===== config.mk =====
export PLATFORM = ihp-sg13g2
export DESIGN_NAME = ternary_popcount_accum_flat
export DESIGN_NICKNAME = d
export VERILOG_FILES = /design/src/rtl/ternary_popcount_accum_if.sv /design/src/rtl/ternary_popcount_accum.sv /design/src/flat_wrapper.sv
export SDC_FILE = /design/constraint.sdc
export NUM_CORES = 1
export LEC_CHECK = 0
export ABC_AREA = 1
export BUFFER_PORTS_ARGS = -buffer_cell sg13g2_buf_2
export CORE_ASPECT_RATIO = 0.5
export CORE_MARGIN = 24
export CORE_UTILIZATION = 42
export DETAILED_ROUTE_END_ITERATION = 12
export PLACE_DENSITY = 0.62
export REMOVE_ABC_BUFFERS = 1
export SLEW_MARGIN = 20
export SYNTH_ARGS = -nofsm -noshare
export SYNTH_HDL_FRONTEND = slang
export SYNTH_SLANG_ARGS = --single-unit

===== constraint.sdc =====
create_clock -name clk -period 6.75 [get_ports clk]
set_clock_uncertainty 0.1 [all_clocks]
set_input_delay 1.35 -clock clk [delete_from_list [all_inputs] [get_ports clk]]
set_output_delay 1.35 -clock clk [all_outputs]
set_load 0.05 [all_outputs]

===== src/rtl/ternary_popcount_accum_if.sv =====
// Beat-in / result-out bundle for ternary_popcount_accum.
// master = input sequencer + downstream layer, slave = the accumulator.
interface ternary_popcount_accum_if #(
  parameter int IN_WIDTH  = 19,
  parameter int MAX_BEATS = 4
);
  localparam int CNT_W = $clog2(IN_WIDTH + 1);
  localparam int ACC_W = CNT_W + $clog2(MAX_BEATS) + 1;

  logic                    in_valid;
  logic                    in_ready;
  logic [IN_WIDTH-1:0]     in_pos;
  logic [IN_WIDTH-1:0]     in_neg;
  logic                    in_last;
  logic signed [ACC_W-1:0] thr_hi;
  logic signed [ACC_W-1:0] thr_lo;
  logic                    out_valid;
  logic                    out_ready;
  logic signed [ACC_W-1:0] out_sum;
  logic [1:0]              out_act;
  logic                    out_ovf;

  modport master (
    output in_valid, in_pos, in_neg, in_last, thr_hi, thr_lo, out_ready,
    input  in_ready, out_valid, out_sum, out_act, out_ovf
  );

  modport slave (
    input  in_valid, in_pos, in_neg, in_last, thr_hi, thr_lo, out_ready,
    output in_ready, out_valid, out_sum, out_act, out_ovf
  );
endinterface


===== src/rtl/ternary_popcount_accum.sv =====
// Multi-beat ternary neuron: accumulates popcount(pos)-popcount(neg) per beat,
// then applies a two-threshold ternary activation on a registered valid/ready output.
module ternary_popcount_accum #(
  parameter int IN_WIDTH   = 19,
  parameter int MAX_BEATS  = 4,
  parameter int TRUNC_LSBS = 0
) (
  input  logic                      clk,
  input  logic                      rst_n,
  ternary_popcount_accum_if.slave   bus
);
  localparam int CNT_W  = $clog2(IN_WIDTH + 1);
  localparam int ACC_W  = CNT_W + $clog2(MAX_BEATS) + 1;
  localparam int BCNT_W = $clog2(MAX_BEATS + 1);

  typedef enum logic [1:0] {S_IDLE, S_ACCUM, S_DONE} state_t;

  state_t                  r_state;
  logic                    r_in_ready;
  logic signed [ACC_W-1:0] r_acc;
  logic [BCNT_W-1:0]       r_bcnt;
  logic                    r_ovf;
  logic                    r_out_valid;
  logic signed [ACC_W-1:0] r_out_sum;
  logic [1:0]              r_out_act;
  logic                    r_out_ovf;

  logic [CNT_W-1:0]        w_pc_p_raw;
  logic [CNT_W-1:0]        w_pc_n_raw;
  logic [CNT_W-1:0]        w_pc_p;
  logic [CNT_W-1:0]        w_pc_n;
  logic signed [ACC_W-1:0] w_term;
  logic                    w_room;
  logic signed [ACC_W-1:0] w_acc_next;
  logic [BCNT_W-1:0]       w_bcnt_next;
  logic                    w_ovf_next;
  logic [1:0]              w_act;
  logic                    w_in_hs;

  always_comb begin
    w_pc_p_raw = '0;
    w_pc_n_raw = '0;
    for (int unsigned i = 0; i < IN_WIDTH; i++) begin
      w_pc_p_raw = w_pc_p_raw + CNT_W'(bus.in_pos[i]);
      w_pc_n_raw = w_pc_n_raw + CNT_W'(bus.in_neg[i]);
    end
  end

  // Approximation: drop the low TRUNC_LSBS bits of each count independently.
  assign w_pc_p = (w_pc_p_raw >> TRUNC_LSBS) << TRUNC_LSBS;
  assign w_pc_n = (w_pc_n_raw >> TRUNC_LSBS) << TRUNC_LSBS;
  assign w_term = ACC_W'(w_pc_p) - ACC_W'(w_pc_n);

  assign w_in_hs     = bus.in_valid & r_in_ready;
  assign w_room      = (r_bcnt < BCNT_W'(MAX_BEATS));
  assign w_acc_next  = w_room ? (r_acc + w_term) : r_acc;
  assign w_bcnt_next = w_room ? (r_bcnt + BCNT_W'(1)) : r_bcnt;
  assign w_ovf_next  = r_ovf | ~w_room;

  // +1 is tested first so it wins when thr_lo >= thr_hi.
  always_comb begin
    w_act = 2'b00;
    if (w_acc_next >= bus.thr_hi)      w_act = 2'b01;
    else if (w_acc_next <= bus.thr_lo) w_act = 2'b11;
  end

  always_ff @(posedge clk or negedge rst_n) begin
    if (!rst_n) begin
      r_state     <= S_IDLE;
      r_in_ready  <= 1'b0;
      r_acc       <= '0;
      r_bcnt      <= '0;
      r_ovf       <= 1'b0;
      r_out_valid <= 1'b0;
      r_out_sum   <= '0;
      r_out_act   <= 2'b00;
      r_out_ovf   <= 1'b0;
    end else begin
      case (r_state)
        S_IDLE, S_ACCUM: begin
          r_in_ready <= 1'b1;
          if (w_in_hs) begin
            r_acc  <= w_acc_next;
            r_bcnt <= w_bcnt_next;
            r_ovf  <= w_ovf_next;
            if (bus.in_last) begin
              r_state     <= S_DONE;
              r_in_ready  <= 1'b0;
              r_out_valid <= 1'b1;
              r_out_sum   <= w_acc_next;
              r_out_act   <= w_act;
              r_out_ovf   <= w_ovf_next;
            end else begin
              r_state <= S_ACCUM;
            end
          end
        end
        S_DONE: begin
          if (bus.out_ready) begin
            r_state     <= S_IDLE;
            r_in_ready  <= 1'b1;
            r_out_valid <= 1'b0;
            r_acc       <= '0;
            r_bcnt      <= '0;
            r_ovf       <= 1'b0;
          end
        end
        default: begin
          r_state    <= S_IDLE;
          r_in_ready <= 1'b0;
        end
      endcase
    end
  end

  assign bus.in_ready  = r_in_ready;
  assign bus.out_valid = r_out_valid;
  assign bus.out_sum   = r_out_sum;
  assign bus.out_act   = r_out_act;
  assign bus.out_ovf   = r_out_ovf;
endmodule


===== src/flat_wrapper.sv =====
// flat-port wrapper written by rule: the top's interface ports become plain ports
module ternary_popcount_accum_flat 
#(
  parameter int IN_WIDTH   = 19,
  parameter int MAX_BEATS  = 4,
  parameter int TRUNC_LSBS = 0
)
  (clk, rst_n, bus_in_valid, bus_in_pos, bus_in_neg, bus_in_last, bus_thr_hi, bus_thr_lo, bus_out_ready, bus_in_ready, bus_out_valid, bus_out_sum, bus_out_act, bus_out_ovf);
  ternary_popcount_accum_if #(.IN_WIDTH(IN_WIDTH), .MAX_BEATS(MAX_BEATS)) bus_i ();
  input  logic clk;
  input  logic rst_n;
  input wire logic [$bits(bus_i.in_valid)-1:0] bus_in_valid;
  input wire logic [$bits(bus_i.in_pos)-1:0] bus_in_pos;
  input wire logic [$bits(bus_i.in_neg)-1:0] bus_in_neg;
  input wire logic [$bits(bus_i.in_last)-1:0] bus_in_last;
  input wire logic [$bits(bus_i.thr_hi)-1:0] bus_thr_hi;
  input wire logic [$bits(bus_i.thr_lo)-1:0] bus_thr_lo;
  input wire logic [$bits(bus_i.out_ready)-1:0] bus_out_ready;
  output wire logic [$bits(bus_i.in_ready)-1:0] bus_in_ready;
  output wire logic [$bits(bus_i.out_valid)-1:0] bus_out_valid;
  output wire logic [$bits(bus_i.out_sum)-1:0] bus_out_sum;
  output wire logic [$bits(bus_i.out_act)-1:0] bus_out_act;
  output wire logic [$bits(bus_i.out_ovf)-1:0] bus_out_ovf;
  assign bus_i.in_valid = bus_in_valid;
  assign bus_i.in_pos = bus_in_pos;
  assign bus_i.in_neg = bus_in_neg;
  assign bus_i.in_last = bus_in_last;
  assign bus_i.thr_hi = bus_thr_hi;
  assign bus_i.thr_lo = bus_thr_lo;
  assign bus_i.out_ready = bus_out_ready;
  assign bus_in_ready = bus_i.in_ready;
  assign bus_out_valid = bus_i.out_valid;
  assign bus_out_sum = bus_i.out_sum;
  assign bus_out_act = bus_i.out_act;
  assign bus_out_ovf = bus_i.out_ovf;
  ternary_popcount_accum #(.IN_WIDTH(IN_WIDTH), .MAX_BEATS(MAX_BEATS), .TRUNC_LSBS(TRUNC_LSBS)) u_core (.clk(clk), .rst_n(rst_n), .bus(bus_i));
endmodule

# Word level (Yosys, flattened, before mapping)
# Index checks and enable logic that the tools add are counted.
[totals] in_bits=59 out_inout_bits=13 regBits=27
[classes] n_reduce_logical=8 addsub=39 eq_ne=6 muxes=24 n_bitwise=3 n_lt_le_gt_ge=3
[op_table] op="adder 5 x 1 -> 5 bit" n=34
[op_table] op="two-way mux 8 bit" n=3
[op_table] op="one-hot mux 8 bit (2 select lines)" n=1
[op_table] op="two-way mux 2 bit" n=5
[op_table] op="two-way mux 3 bit" n=3
[op_table] op="adder 8 bit" n=1
[op_table] op=">= comparator 8 bit" n=1
[op_table] op="<= comparator 8 bit" n=1
[op_table] op="AND reduction 4 bit" n=2
[op_table] op="two-way mux 1 bit" n=7
[op_table] op="one-hot mux 1 bit (2 select lines)" n=3
[op_table] op="one-hot mux 3 bit (2 select lines)" n=1
[op_table] op="AND reduction 3 bit" n=2
[op_table] op="subtractor 5 x 5 -> 6 bit" n=1
[op_table] op="adder 1 x 1 -> 2 bit" n=2
[op_table] op="inequality test 2 x 1 -> 1 bit, second input constant" n=2
[op_table] op="inequality test 2 bit, second input constant" n=2
[op_table] op="one-hot mux 2 bit (2 select lines)" n=1
[op_table] op="adder 3 x 1 -> 3 bit, second input constant" n=1
[op_table] op="less-than comparator 3 bit, second input constant" n=1
[op_table] op="== test 2 x 1 -> 1 bit, second input constant" n=1
[op_table] op="== test 2 bit, second input constant" n=1
[op_table] op="logical NOT 2 bit" n=1
[op_table] op="AND reduction 2 bit" n=1
[op_table] op="5 further kinds" n=5

# Longest topological paths before layout
# Gate-level depths: netlist of the first run.
[logic_depth] ltp_word=24 mapped_depth=46

# Worst setup path before layout of the first run
# No wires, ideal clock.
[synth_timing] path_type="input-to-reg" start="input port bus_in_pos[0]" end="register u_core.r_out_act[1], in the netlist u_core.bus.out_act[1]" arrival_ns=4.185 setup_slack_ns=2.347 stages=36 path_cell_list="inv_1 > nand2_2 > nand3_1 > nand3_1 > nand3_1 > a21oi_1 > xnor2_1 > xnor2_1 > xnor2_1 > xnor2_1 > xor2_1 > inv_2 > nand2_1 > inv_1 > o21ai_1 > nand2_2 > nand2_2 > nand2_2 > nand2_1 > nand2_2 > a21oi_2 > inv_2 > nand2_2 > nand2_2 > xnor2_1 > nor2b_2 > nor2b_1 > nor3_2 > nand2_1 > nand2_2 > nand2_2 > nand2_1 > nand3_1 > nand2_2 > nand2_2 > nand2_1"
[synth_via] elab_chain_len=24 word_cells_on_any_way=25
[synth_lines] element="start: declaration" line_no="flat_wrapper.sv:13" text="input wire logic [$bits(bus_i.in_pos)-1:0] bus_in_pos;"
[synth_lines] element="adder 1 x 1 -> 2 bit (*)" line_no="ternary_popcount_accum.sv:44" text="w_pc_p_raw = w_pc_p_raw + CNT_W'(bus.in_pos[i]);"
[synth_lines] element="adder 5 x 1 -> 5 bit (*) (17 in series)" line_no="ternary_popcount_accum.sv:44"
[synth_lines] element="subtractor 5 x 5 -> 6 bit (*)" line_no="ternary_popcount_accum.sv:52" text="assign w_term = ACC_W'(w_pc_p) - ACC_W'(w_pc_n);"
[synth_lines] element="adder 8 bit (*)" line_no="ternary_popcount_accum.sv:56" text="assign w_acc_next = w_room ? (r_acc + w_term) : r_acc;"
[synth_lines] element="two-way mux 8 bit (*)" line_no="ternary_popcount_accum.sv:56"
[synth_lines] element="<= comparator 8 bit" line_no="ternary_popcount_accum.sv:64" text="else if (w_acc_next <= bus.thr_lo) w_act = 2'b11;"
[synth_lines] element="two-way mux 2 bit" line_no="ternary_popcount_accum.sv:64"
[synth_lines] element="two-way mux 2 bit (*)" line_no="ternary_popcount_accum.sv:63" text="if (w_acc_next >= bus.thr_hi) w_act = 2'b01;"
[synth_lines] element="end signal: assignment" line_no="ternary_popcount_accum.sv:91" text="r_out_act <= w_act;"
[synth_lines] element="end: declaration" line_no="ternary_popcount_accum.sv:25" text="logic [1:0] r_out_act;"
# Mark *: on every way between the ends. The rest lies on a longest branch, timed or not.
# A chain may end at the register's enable or synchronous reset.

# Worst setup path after layout of the first run
[layout_timing] start="input port bus_in_neg[1]" end="register u_core.r_out_act[0], in the netlist u_core.bus.out_act[0]"
[layout_via] elab_chain_len=24 word_cells_on_any_way=25
[layout_lines] element="start: declaration" line_no="flat_wrapper.sv:14" text="input wire logic [$bits(bus_i.in_neg)-1:0] bus_in_neg;"
[layout_lines] element="adder 1 x 1 -> 2 bit (*)" line_no="ternary_popcount_accum.sv:45" text="w_pc_n_raw = w_pc_n_raw + CNT_W'(bus.in_neg[i]);"
[layout_lines] element="adder 5 x 1 -> 5 bit (*) (17 in series)" line_no="ternary_popcount_accum.sv:45"
[layout_lines] element="subtractor 5 x 5 -> 6 bit (*)" line_no="ternary_popcount_accum.sv:52"
[layout_lines] element="adder 8 bit (*)" line_no="ternary_popcount_accum.sv:56"
[layout_lines] element="two-way mux 8 bit (*)" line_no="ternary_popcount_accum.sv:56"
[layout_lines] element="<= comparator 8 bit" line_no="ternary_popcount_accum.sv:64"
[layout_lines] element="two-way mux 2 bit" line_no="ternary_popcount_accum.sv:64"
[layout_lines] element="two-way mux 2 bit (*)" line_no="ternary_popcount_accum.sv:63"
# Marked as above.

==> run metrics, run 1 <==
status=finished, final reports clean; Metal3 wire len=5190 µm; wl on Metal2=6010 µm; synthesized flop and latch total=27; CP Class=primary input to flip-flop; CTS tree=done; post-synthesis mux area share=0.922%; max_cap viols=0; largest net degree at the start of global routing=9; Top delay family on crit path=simple AND/OR/NAND/NOR gates; clock insertion delay at the later pin of the skew report=0.14 ns; max-fanout violation count=0; first-pass GRT wire length=18500 µm; Vias=3363; Starting Density=44.4%; clk slew on worst S/H paths=0.03 ns; slowest CP cell=nand3_1; Commonest cells post-synth=133 x nand2_1, 85 x inv_1, 83 x nand3_1; syn avg cell area=10.5 µm²; final setup fails=0; Critical Path RT=6.68 ns; I/O Pins=72; area leader, netlist=dfrbpq_1; CP endpoint kind=flip-flop; Hold Violations, Final=0; worst-path maximum fanout=4; Die Span X=216 µm; Initial DRC Count=125; Via density=5.25; sequential area share after synthesis=22.4%; Gate Count Post-Synth=561; Simple-Gate Fraction of Synth Area=46.8%; Final #Nets=701; std cell rows=21; DRC=0; Yosys top cell area share=22.4%; Worst Setup SP=bus_in_neg[1]; CTS Root Cell=buf_8; Top FF cell, synth=dfrbpq_1; Die Y=132 µm; gr ovfl total=0; most frequent CP cell=nand3_1; fin area=6690 µm²; max-slew violation count=0; Max H-tree Level=2; n_diodes=0; Critical Path Start Type=primary input; Routed WL=11300 µm; top post-synthesis cells by area=dfrbpq_1 22%, nand2_1 16%, nand3_1 13%, xnor2_1 7.9%, inv_1 7.8%; Levels on crit path=38; CP arrival=4.68 ns; gr usage total=5.28%; Placed Instance Area=6570 µm²; largest family of logic cells by synthesized area=simple AND/OR/NAND/NOR gates; Least-Margin Pin Slew=0.364 ns; vias in the first global route=3459; XOR/XNOR share of the synthesized area=9.10%; Area Growth Syn to Fin=13.4%; routability cong.=0.519; CP max stage delay=0.19 ns; CORE AREA=13300 µm²; Yosys cell types=24; postcts setup bufs=0; WP buf/inv=2; die area=28400 µm²; drt pass-1 iters=4; fmax=211 MHz; Hold Path Class=flip-flop to flip-flop; n_taps=0; compound-gate portion of the synthesized area=12.2%; TNS Setup=0 ns; WL/cell=17.6 µm; slew margin rel.=85.5%; total CTS buffers=5; minimum clock period=4.75 ns; reg2reg start=u_core.r_state[1]; R2R depth=14; PortBufs=71; worst reg2reg setup slack=4.62 ns; clock sink total=27; Metal4 wire length=68 µm; initial antenna violation count=0; Antenna Violating Nets Remaining=0; RSZ-0062 raised after global routing=no; CTS max path bufs=2; top-count cell post-synth=nand2_1; HPWL after detailed placement=9770 µm; share of layout cells above drive strength 1=19.3%; Synth warnings=1; mapped cell area=5900 µm²; fin crit share=70.4%; post-cts resize count=0; Min-Delay Path Depth=2; HP Start=u_core.r_bcnt[1]; Hold-fix buffers, CTS=0
==> layout by cell type (no fill, tap or decap), types with 3 or more instances in the layout <==
cell and n:
inv_1 86, buf_2 71, dfrbpq_1 27, nor2_1 36
or2_1 4, nand2_1 133, and2_1 3, nor3_1 4
a21oi_2 9, nand2b_1 20, a21oi_1 39, xnor2_1 32
o21ai_1 22, buf_1 6, buf_8 5, inv_2 3
mux2_1 3, nand3_1 83, xor2_1 5, nand2_2 32
nor2b_1 11
==> tightest hold or removal path: stages (launching register included) <==
cell	delay, ns
dfrbpq_1	0.17
a21oi_1	0.04
nor3_1	0.04
==> cells by family after synthesis <==
kind of cell              count (synthesis)
AOI/OAI and AO/OA                        73
and+or+nand+nor                         330
DFF                                      27
buffers and inverters                    91
muxes                                     3
xor gates and xnor gates                 37
==> metrics by stage <==
step	std cells	setup WS [ns]	utilization, %	hold WS (ns)
6_report	641	2.00	50.3	0.191
5_1_grt	641	1.42	50.3	0.211
4_1_cts	641	2.00	50.3	0.193
3_5_place_dp	635	1.86	49.4	0.186
3_3_place_gp	635	1.92	49.4	0.183
2_1_floorplan	558	2.35	-	0.169
==> per-layer routing <==
metal	part of all wire, %	GRT usage, %	up-vias
Metal5	0	0	-
Metal4	0.60	0	0
Metal3	46	9.12	23
Metal2	53	12.3	1381
Metal1	-	-	1959
==> worst paths after layout <==
path                                         end
setup reg to reg           u_core.bus.out_act[1]
min in group asynchronous      u_core.r_state[1]
hold reg to reg                 u_core.r_bcnt[1]
hold / removal                  u_core.r_bcnt[1]
setup / recovery           u_core.bus.out_act[0]
max in group asynchronous        u_core.r_acc[0]
==> state kept, by name, indices dropped and copies added (netlist names) <==
name and count:
u_core.bus.out_sum 8, u_core.r_acc 8, u_core.r_bcnt 3, u_core.bus.out_act 2
u_core.r_state 2, u_core.bus.in_ready 1, u_core.bus.out_ovf 1, u_core.bus.out_valid 1
u_core.r_ovf 1
==> final cells by class <==
cell class	count	area (µm²)
fillers	870	6610
multi-input cells	443	4070
flip-flops and latches	27	1320
repair buffers	77	688
inverters	88	484
clock buffers	5	118
clock inverters	1	5.44
Power of run 1 is left out: the tool's default activity adds up to more than one toggle a clock period on the data nets, which glitch-free logic cannot reach.
==> run 2, diff against run 1 <==
==> constraint.sdc (replaced) <==
create_clock -name clk -period 4.8 [get_ports clk]
set_clock_uncertainty 0.1 [all_clocks]
set_input_delay 0.96 -clock clk [delete_from_list [all_inputs] [get_ports clk]]
set_output_delay 0.96 -clock clk [all_outputs]
set_load 0.05 [all_outputs]
==> run 2 against run 1 <==
  * Hold slack better by 0.0012 ns
  * Wire length up 1.3%
  * First-iteration DRC count down 15%
  * Critical endpoint is now u_core.bus.out_act[1]
  * Sequential cell count unchanged
  * Register-to-register slack worse by 1.9 ns
  * Critical path depth down 2
  * Die area unchanged
  * Largest cell class unchanged
==> run metrics, run 2 (synthesis results as in run 1) <==
HPWL after detailed placement=9860 µm (+0.89%); std cell rows=21 (unchanged); gr ovfl total=0 (unchanged); Vias=3457 (+2.8%); Final Core Density=51.3% (+0.98 points); max-fanout violation count=0 (unchanged); CTS Root Cell=buf_8; CP endpoint kind=flip-flop; Placed Cells incl. Taps=635 (unchanged); slew margin rel.=84.5% (-0.96 points); filler instances=885 (+1.7%); DRC=0 (unchanged); R2R depth=14 (unchanged); worst-path maximum fanout=4 (unchanged); Least-Margin Pin Slew=0.388 ns (+0.0241 ns); Die Y=132 µm (unchanged); Initial DRC Count=106 (-15%); most frequent CP cell=xnor2_1; largest net degree at the start of global routing=9 (unchanged); drt pass-1 iters=4 (unchanged); routability cong.=0.519 (unchanged); WL/cell=17.4 µm (-1.1%); Hold-fix buffers, CTS=0 (unchanged); max-slew violation count=0 (unchanged); Routed WL=11400 µm (+1.3%); fin cells=656 (+2.3%); commonest non-fill, non-tap cells in the layout=133 x nand2_1, 86 x inv_1, 83 x nand3_1; CP max stage delay=0.19 ns (about the same); total CTS buffers=5 (unchanged); Critical Path Start Type=primary input; n_diodes=0 (unchanged); sequential cell area=1320 µm² (unchanged); final setup fails=0 (unchanged); commonest non-fill, non-tap cell in the layout=nand2_1; slowest CP cell=o21ai_1; Via density=5.27 (+0.44%); worst r2r dst=u_core.bus.out_act[1]; clock insertion delay at the later pin of the skew report=0.14 ns (about the same); clock sink total=27 (unchanged); Critical Path RT=4.73 ns (-1.95 ns); fin crit share=90.1%; max_cap viols=0 (unchanged); gr usage total=5.24% (-0.038 points); clk slew on worst S/H paths=0.03 ns (about the same); status=finished, final reports clean; Worst Setup SP=bus_in_neg[1]; fmax=231 MHz; CTS tree=done; PortBufs=71 (unchanged); Critical Path Sink=u_core.bus.out_act[1]; Antenna Violating Nets Remaining=0 (unchanged); Final #Nets=716 (+2.1%); Die Span X=216 µm (unchanged); fin area=6820 µm² (+2.0%); CTS max path bufs=2 (unchanged); CORE AREA=13300 µm² (unchanged); minimum clock period=4.32 ns; Hold Path Class=flip-flop to flip-flop; die area=28400 µm² (unchanged); CP Class=primary input to flip-flop; initial antenna violation count=0 (unchanged); I/O Pins=72 (unchanged); n_taps=0 (unchanged); share of layout cells above drive strength 1=19.4% (about the same); CP arrival=4.25 ns (-0.43 ns); area of the multi-input gates=4070 µm² (unchanged); Max H-tree Level=2 (unchanged); Hold Violations, Final=0 (unchanged); Starting Density=44.4% (unchanged); Area Growth Syn to Fin=15.6%; first-pass GRT wire length=18400 µm (-0.67%); worst reg2reg setup slack=2.70 ns (-1.92 ns); vias in the first global route=3467 (+0.23%); reg2reg start=u_core.r_state[1]; Placed Instance Area=6570 µm² (unchanged)
[run 2: changes by cell type in the layout (fill, tap and decap cells not counted)]
cell	previous run	this run
buf_1	6	18
buf_4	0	3
[run 2: routing by layer]
layer,routed length (µm),track usage (%),vias up
Metal3,5300,9.17,18
Metal5,0,0,-
Metal1,-,-,1989
Metal2,6030,12.1,1450
Metal4,81,0,0
[run 2: what timing repair did]
| action | CTS | global route |
|---|---|---|
| resized for setup | 0 | 0 |
| endpoints found under the setup margin | 0 | 2 |
| setup buffers | 0 | 15 |
[run 2: critical path: cells and delay by family]
| kind | cells | cell delay, ns |
|---|---|---|
| and+or+nand+nor | 18 | 1.38 |
| buffers and inverters | 6 | 0.38 |
| xor gates and xnor gates | 7 | 0.98 |
| AOI/OAI and AO/OA | 5 | 0.58 |
[run 2: worst min-delay path by stage]
stage	from	to	slack, ns	depth (start not counted)
after floorplan	u_core.r_bcnt[1]	u_core.r_bcnt[1]	0.17	2
after global placement	u_core.r_bcnt[1]	u_core.r_bcnt[1]	0.18	2
after detailed placement	u_core.r_bcnt[1]	u_core.r_bcnt[1]	0.18	2
after CTS	u_core.r_bcnt[1]	u_core.r_bcnt[1]	0.19	2
after global routing	u_core.r_bcnt[1]	u_core.r_bcnt[1]	0.21	2
final	u_core.r_bcnt[1]	u_core.r_bcnt[1]	0.19	2
[run 2: layout make-up]
cell class / instances / area share [%]
clock inverters: 1 / 0.0798
flip-flops and latches: 27 / 19.4
repair buffers: 92 / 12.0
clock buffers: 5 / 1.73
inverters: 88 / 7.10
multi-input cells: 443 / 59.7
[run 2: stage by stage]
stage	TNS (ns)	hold slack (ns)	setup slack [ns]
after floorplan	0	0.169	0.787
after global placement	0	0.183	0.363
after detailed placement	0	0.185	0.303
after CTS	0	0.193	0.459
after global routing	-0.0389	0.207	-0.0199
final	0	0.192	0.475
Power of run 2 is left out for the same reason.
==> run 3, diff against run 2 <==
--- a/config.mk
+++ b/config.mk
@@ -11,6 +11,7 @@
 export CORE_MARGIN = 24
 export CORE_UTILIZATION = 42
 export DETAILED_ROUTE_END_ITERATION = 12
+export GPL_TIMING_DRIVEN = 0
 export PLACE_DENSITY = 0.62
 export REMOVE_ABC_BUFFERS = 1
 export SLEW_MARGIN = 20
==> run 3 against run 2 <==
  * Via count increased by 0.43%
  * Die area stayed put
  * Register-to-register slack worse by 0.18 ns
  * Global-route usage about the same
  * Sequential share of layout area up 0.18 points
  * Utilization is 0.48 points lower
  * Critical path depth did not move
  * Hold slack better by 0.0041 ns
==> run metrics, run 3 (synthesis results as in run 1) <==
CP arrival=4.31 ns (+0.06 ns); max-fanout violation count=0 (unchanged); status=finished, final reports clean; wl on Metal2=5810 µm (-3.6%); Final Core Density=50.8% (-0.48 points); commonest non-fill, non-tap cells in the layout=132 x nand2_1, 86 x inv_1, 83 x nand3_1; fmax=228 MHz (-1.2%); reg2reg start=u_core.r_bcnt[2]; Routed WL=11400 µm (-0.29%); Antenna Violating Nets Remaining=0 (unchanged); WP buf/inv=2 (-4); total CTS buffers=5 (unchanged); PortBufs=71 (unchanged); Via density=5.36 (+1.7%); HP Start=u_core.r_bcnt[1]; clock insertion delay at the later pin of the skew report=0.15 ns (about the same); filler instances=868 (-1.9%); CORE AREA=13300 µm² (unchanged); fin crit share=91.2% (+1.1 points); share of layout cells above drive strength 1=19.6% (+0.24 points); Least-Margin Pin Slew=0.307 ns (-0.0811 ns); fin cells=648 (-1.2%); CTS tree=done; Critical Path Start Type=primary input; worst-path maximum fanout=6 (+2); Worst Setup SP=bus_in_pos[1]; Placed Cells incl. Taps=637 (+0.31%); routability cong.=0.518 (-0.21%); Hold Path Class=flip-flop to flip-flop; worst reg2reg setup slack=2.52 ns (-0.18 ns); clk slew on worst S/H paths=0.03 ns (about the same); Die Span X=216 µm (unchanged); Top delay family on crit path=simple AND/OR/NAND/NOR gates; Initial DRC Count=92 (-13%); R2R depth=19 (+5); Place WS=0.297 ns (-0.00628 ns); DRC=0 (unchanged); Metal4 wire length=113 µm (+40%); Die Y=132 µm (unchanged); WL/cell=17.6 µm (+0.94%); Starting Density=44.4% (unchanged); Final #Nets=708 (-1.1%); HPWL after detailed placement=9750 µm (-1.1%); Min-Delay Path Depth=2 (unchanged); worst r2r dst=u_core.bus.out_act[0]; minimum clock period=4.38 ns (+0.0523 ns); hold endpoint=u_core.r_bcnt[1]; CTS Root Cell=buf_8; Hold Violations, Final=0 (unchanged); Area Growth Syn to Fin=14.5%; drt pass-1 iters=4 (unchanged); CP max stage delay=0.19 ns (about the same); gr ovfl total=0 (unchanged); I/O Pins=72 (unchanged); gr usage total=5.29% (+0.048 points); final setup fails=0 (unchanged); CTS max path bufs=2 (unchanged); Critical Path RT=4.73 ns (about the same); largest net degree at the start of global routing=9 (unchanged); slowest CP cell=nand3_1; CP endpoint kind=flip-flop; std cell rows=21 (unchanged); slew margin rel.=87.8% (+3.2 points); max-slew violation count=0 (unchanged); n_taps=0 (unchanged); first-pass GRT wire length=18400 µm (+0.24%); initial antenna violation count=0 (unchanged); commonest non-fill, non-tap cell in the layout=nand2_1; Max H-tree Level=2 (unchanged); area of the multi-input gates=4080 µm² (+0.22%); die area=28400 µm² (unchanged); Metal3 wire len=5450 µm (+2.9%); clock sink total=27 (unchanged); sequential cell area=1320 µm² (unchanged); vias in the first global route=3576 (+3.1%); n_diodes=0 (unchanged); CP Class=primary input to flip-flop; fin worst setup slack=0.423 ns (-0.0523 ns); max_cap viols=0 (unchanged); Vias=3472 (+0.43%); TNS Setup=0 ns (unchanged)
run 3: cell count changes in the layout (fill, tap and decap cells not counted):
| cell | change |
|---|---|
| a21oi_1 | -1 |
| a21oi_2 | +1 |
| buf_1 | -6 |
| buf_4 | -2 |
| nand2_1 | -1 |
| nand2_2 | +1 |
run 3: cell type report:
type,count,share of cell area (%)
Clock buffer,5,1.74
Sequential cell,27,19.6
Multi-Input combinational cell,443,60.4
Clock inverter,1,0.0805
Timing Repair Buffer,84,11.0
Inverter,88,7.17
run 3: what timing repair did:
action                     in CTS  in global routing
hold buffers                    0                  0
setup buffers                   0                  5
resized for setup               0                  2
setup endpoints to repair       0                  2
run 3: routing by layer:
layer   share of wire [%]  vias up  global-route usage [%]
Metal4               0.99        0                       0
Metal1                  -     1968                       -
Metal2                 51     1490                    11.8
Metal3                 48       14                    9.54
Metal5                  0        -                       0
run 3: per-stage QoR:
step / hold slack [ns] / instance area (µm²)
2_1_floorplan: 0.169 / 5880
3_3_place_gp: 0.181 / 6520
3_5_place_dp: 0.189 / 6580
4_1_cts: 0.197 / 6710
5_1_grt: 0.212 / 6760
6_report: 0.196 / 6760
run 3: how the worst max path moves through the flow:
stage	depth (start not counted)	slack, ns	to
2_1_floorplan	36	0.79	u_core.bus.out_act[1]
3_3_place_gp	38	0.35	u_core.bus.out_act[0]
3_5_place_dp	35	0.30	u_core.bus.out_act[0]
4_1_cts	36	0.44	u_core.bus.out_act[1]
5_1_grt	39	-0.03	u_core.bus.out_act[0]
6_report	36	0.42	u_core.bus.out_act[0]
run 3: worst reg2reg max path: stages (launching register included):
cell      delay [ns]
dfrbpq_1        0.22
buf_1           0.19
inv_1           0.15
buf_1           0.21
nand2_1         0.10
xnor2_1         0.10
inv_1           0.12
a21o_1          0.14
nand3_1         0.10
a21oi_1         0.08
nand2b_1        0.08
a21oi_1         0.08
a21oi_1         0.11
nand2_1         0.07
nand2b_1        0.05
nand2_1         0.05
nand3_1         0.04
nand2_1         0.06
nor2_2          0.07
nor2b_2         0.03
Power of run 3 is left out for the same reason.
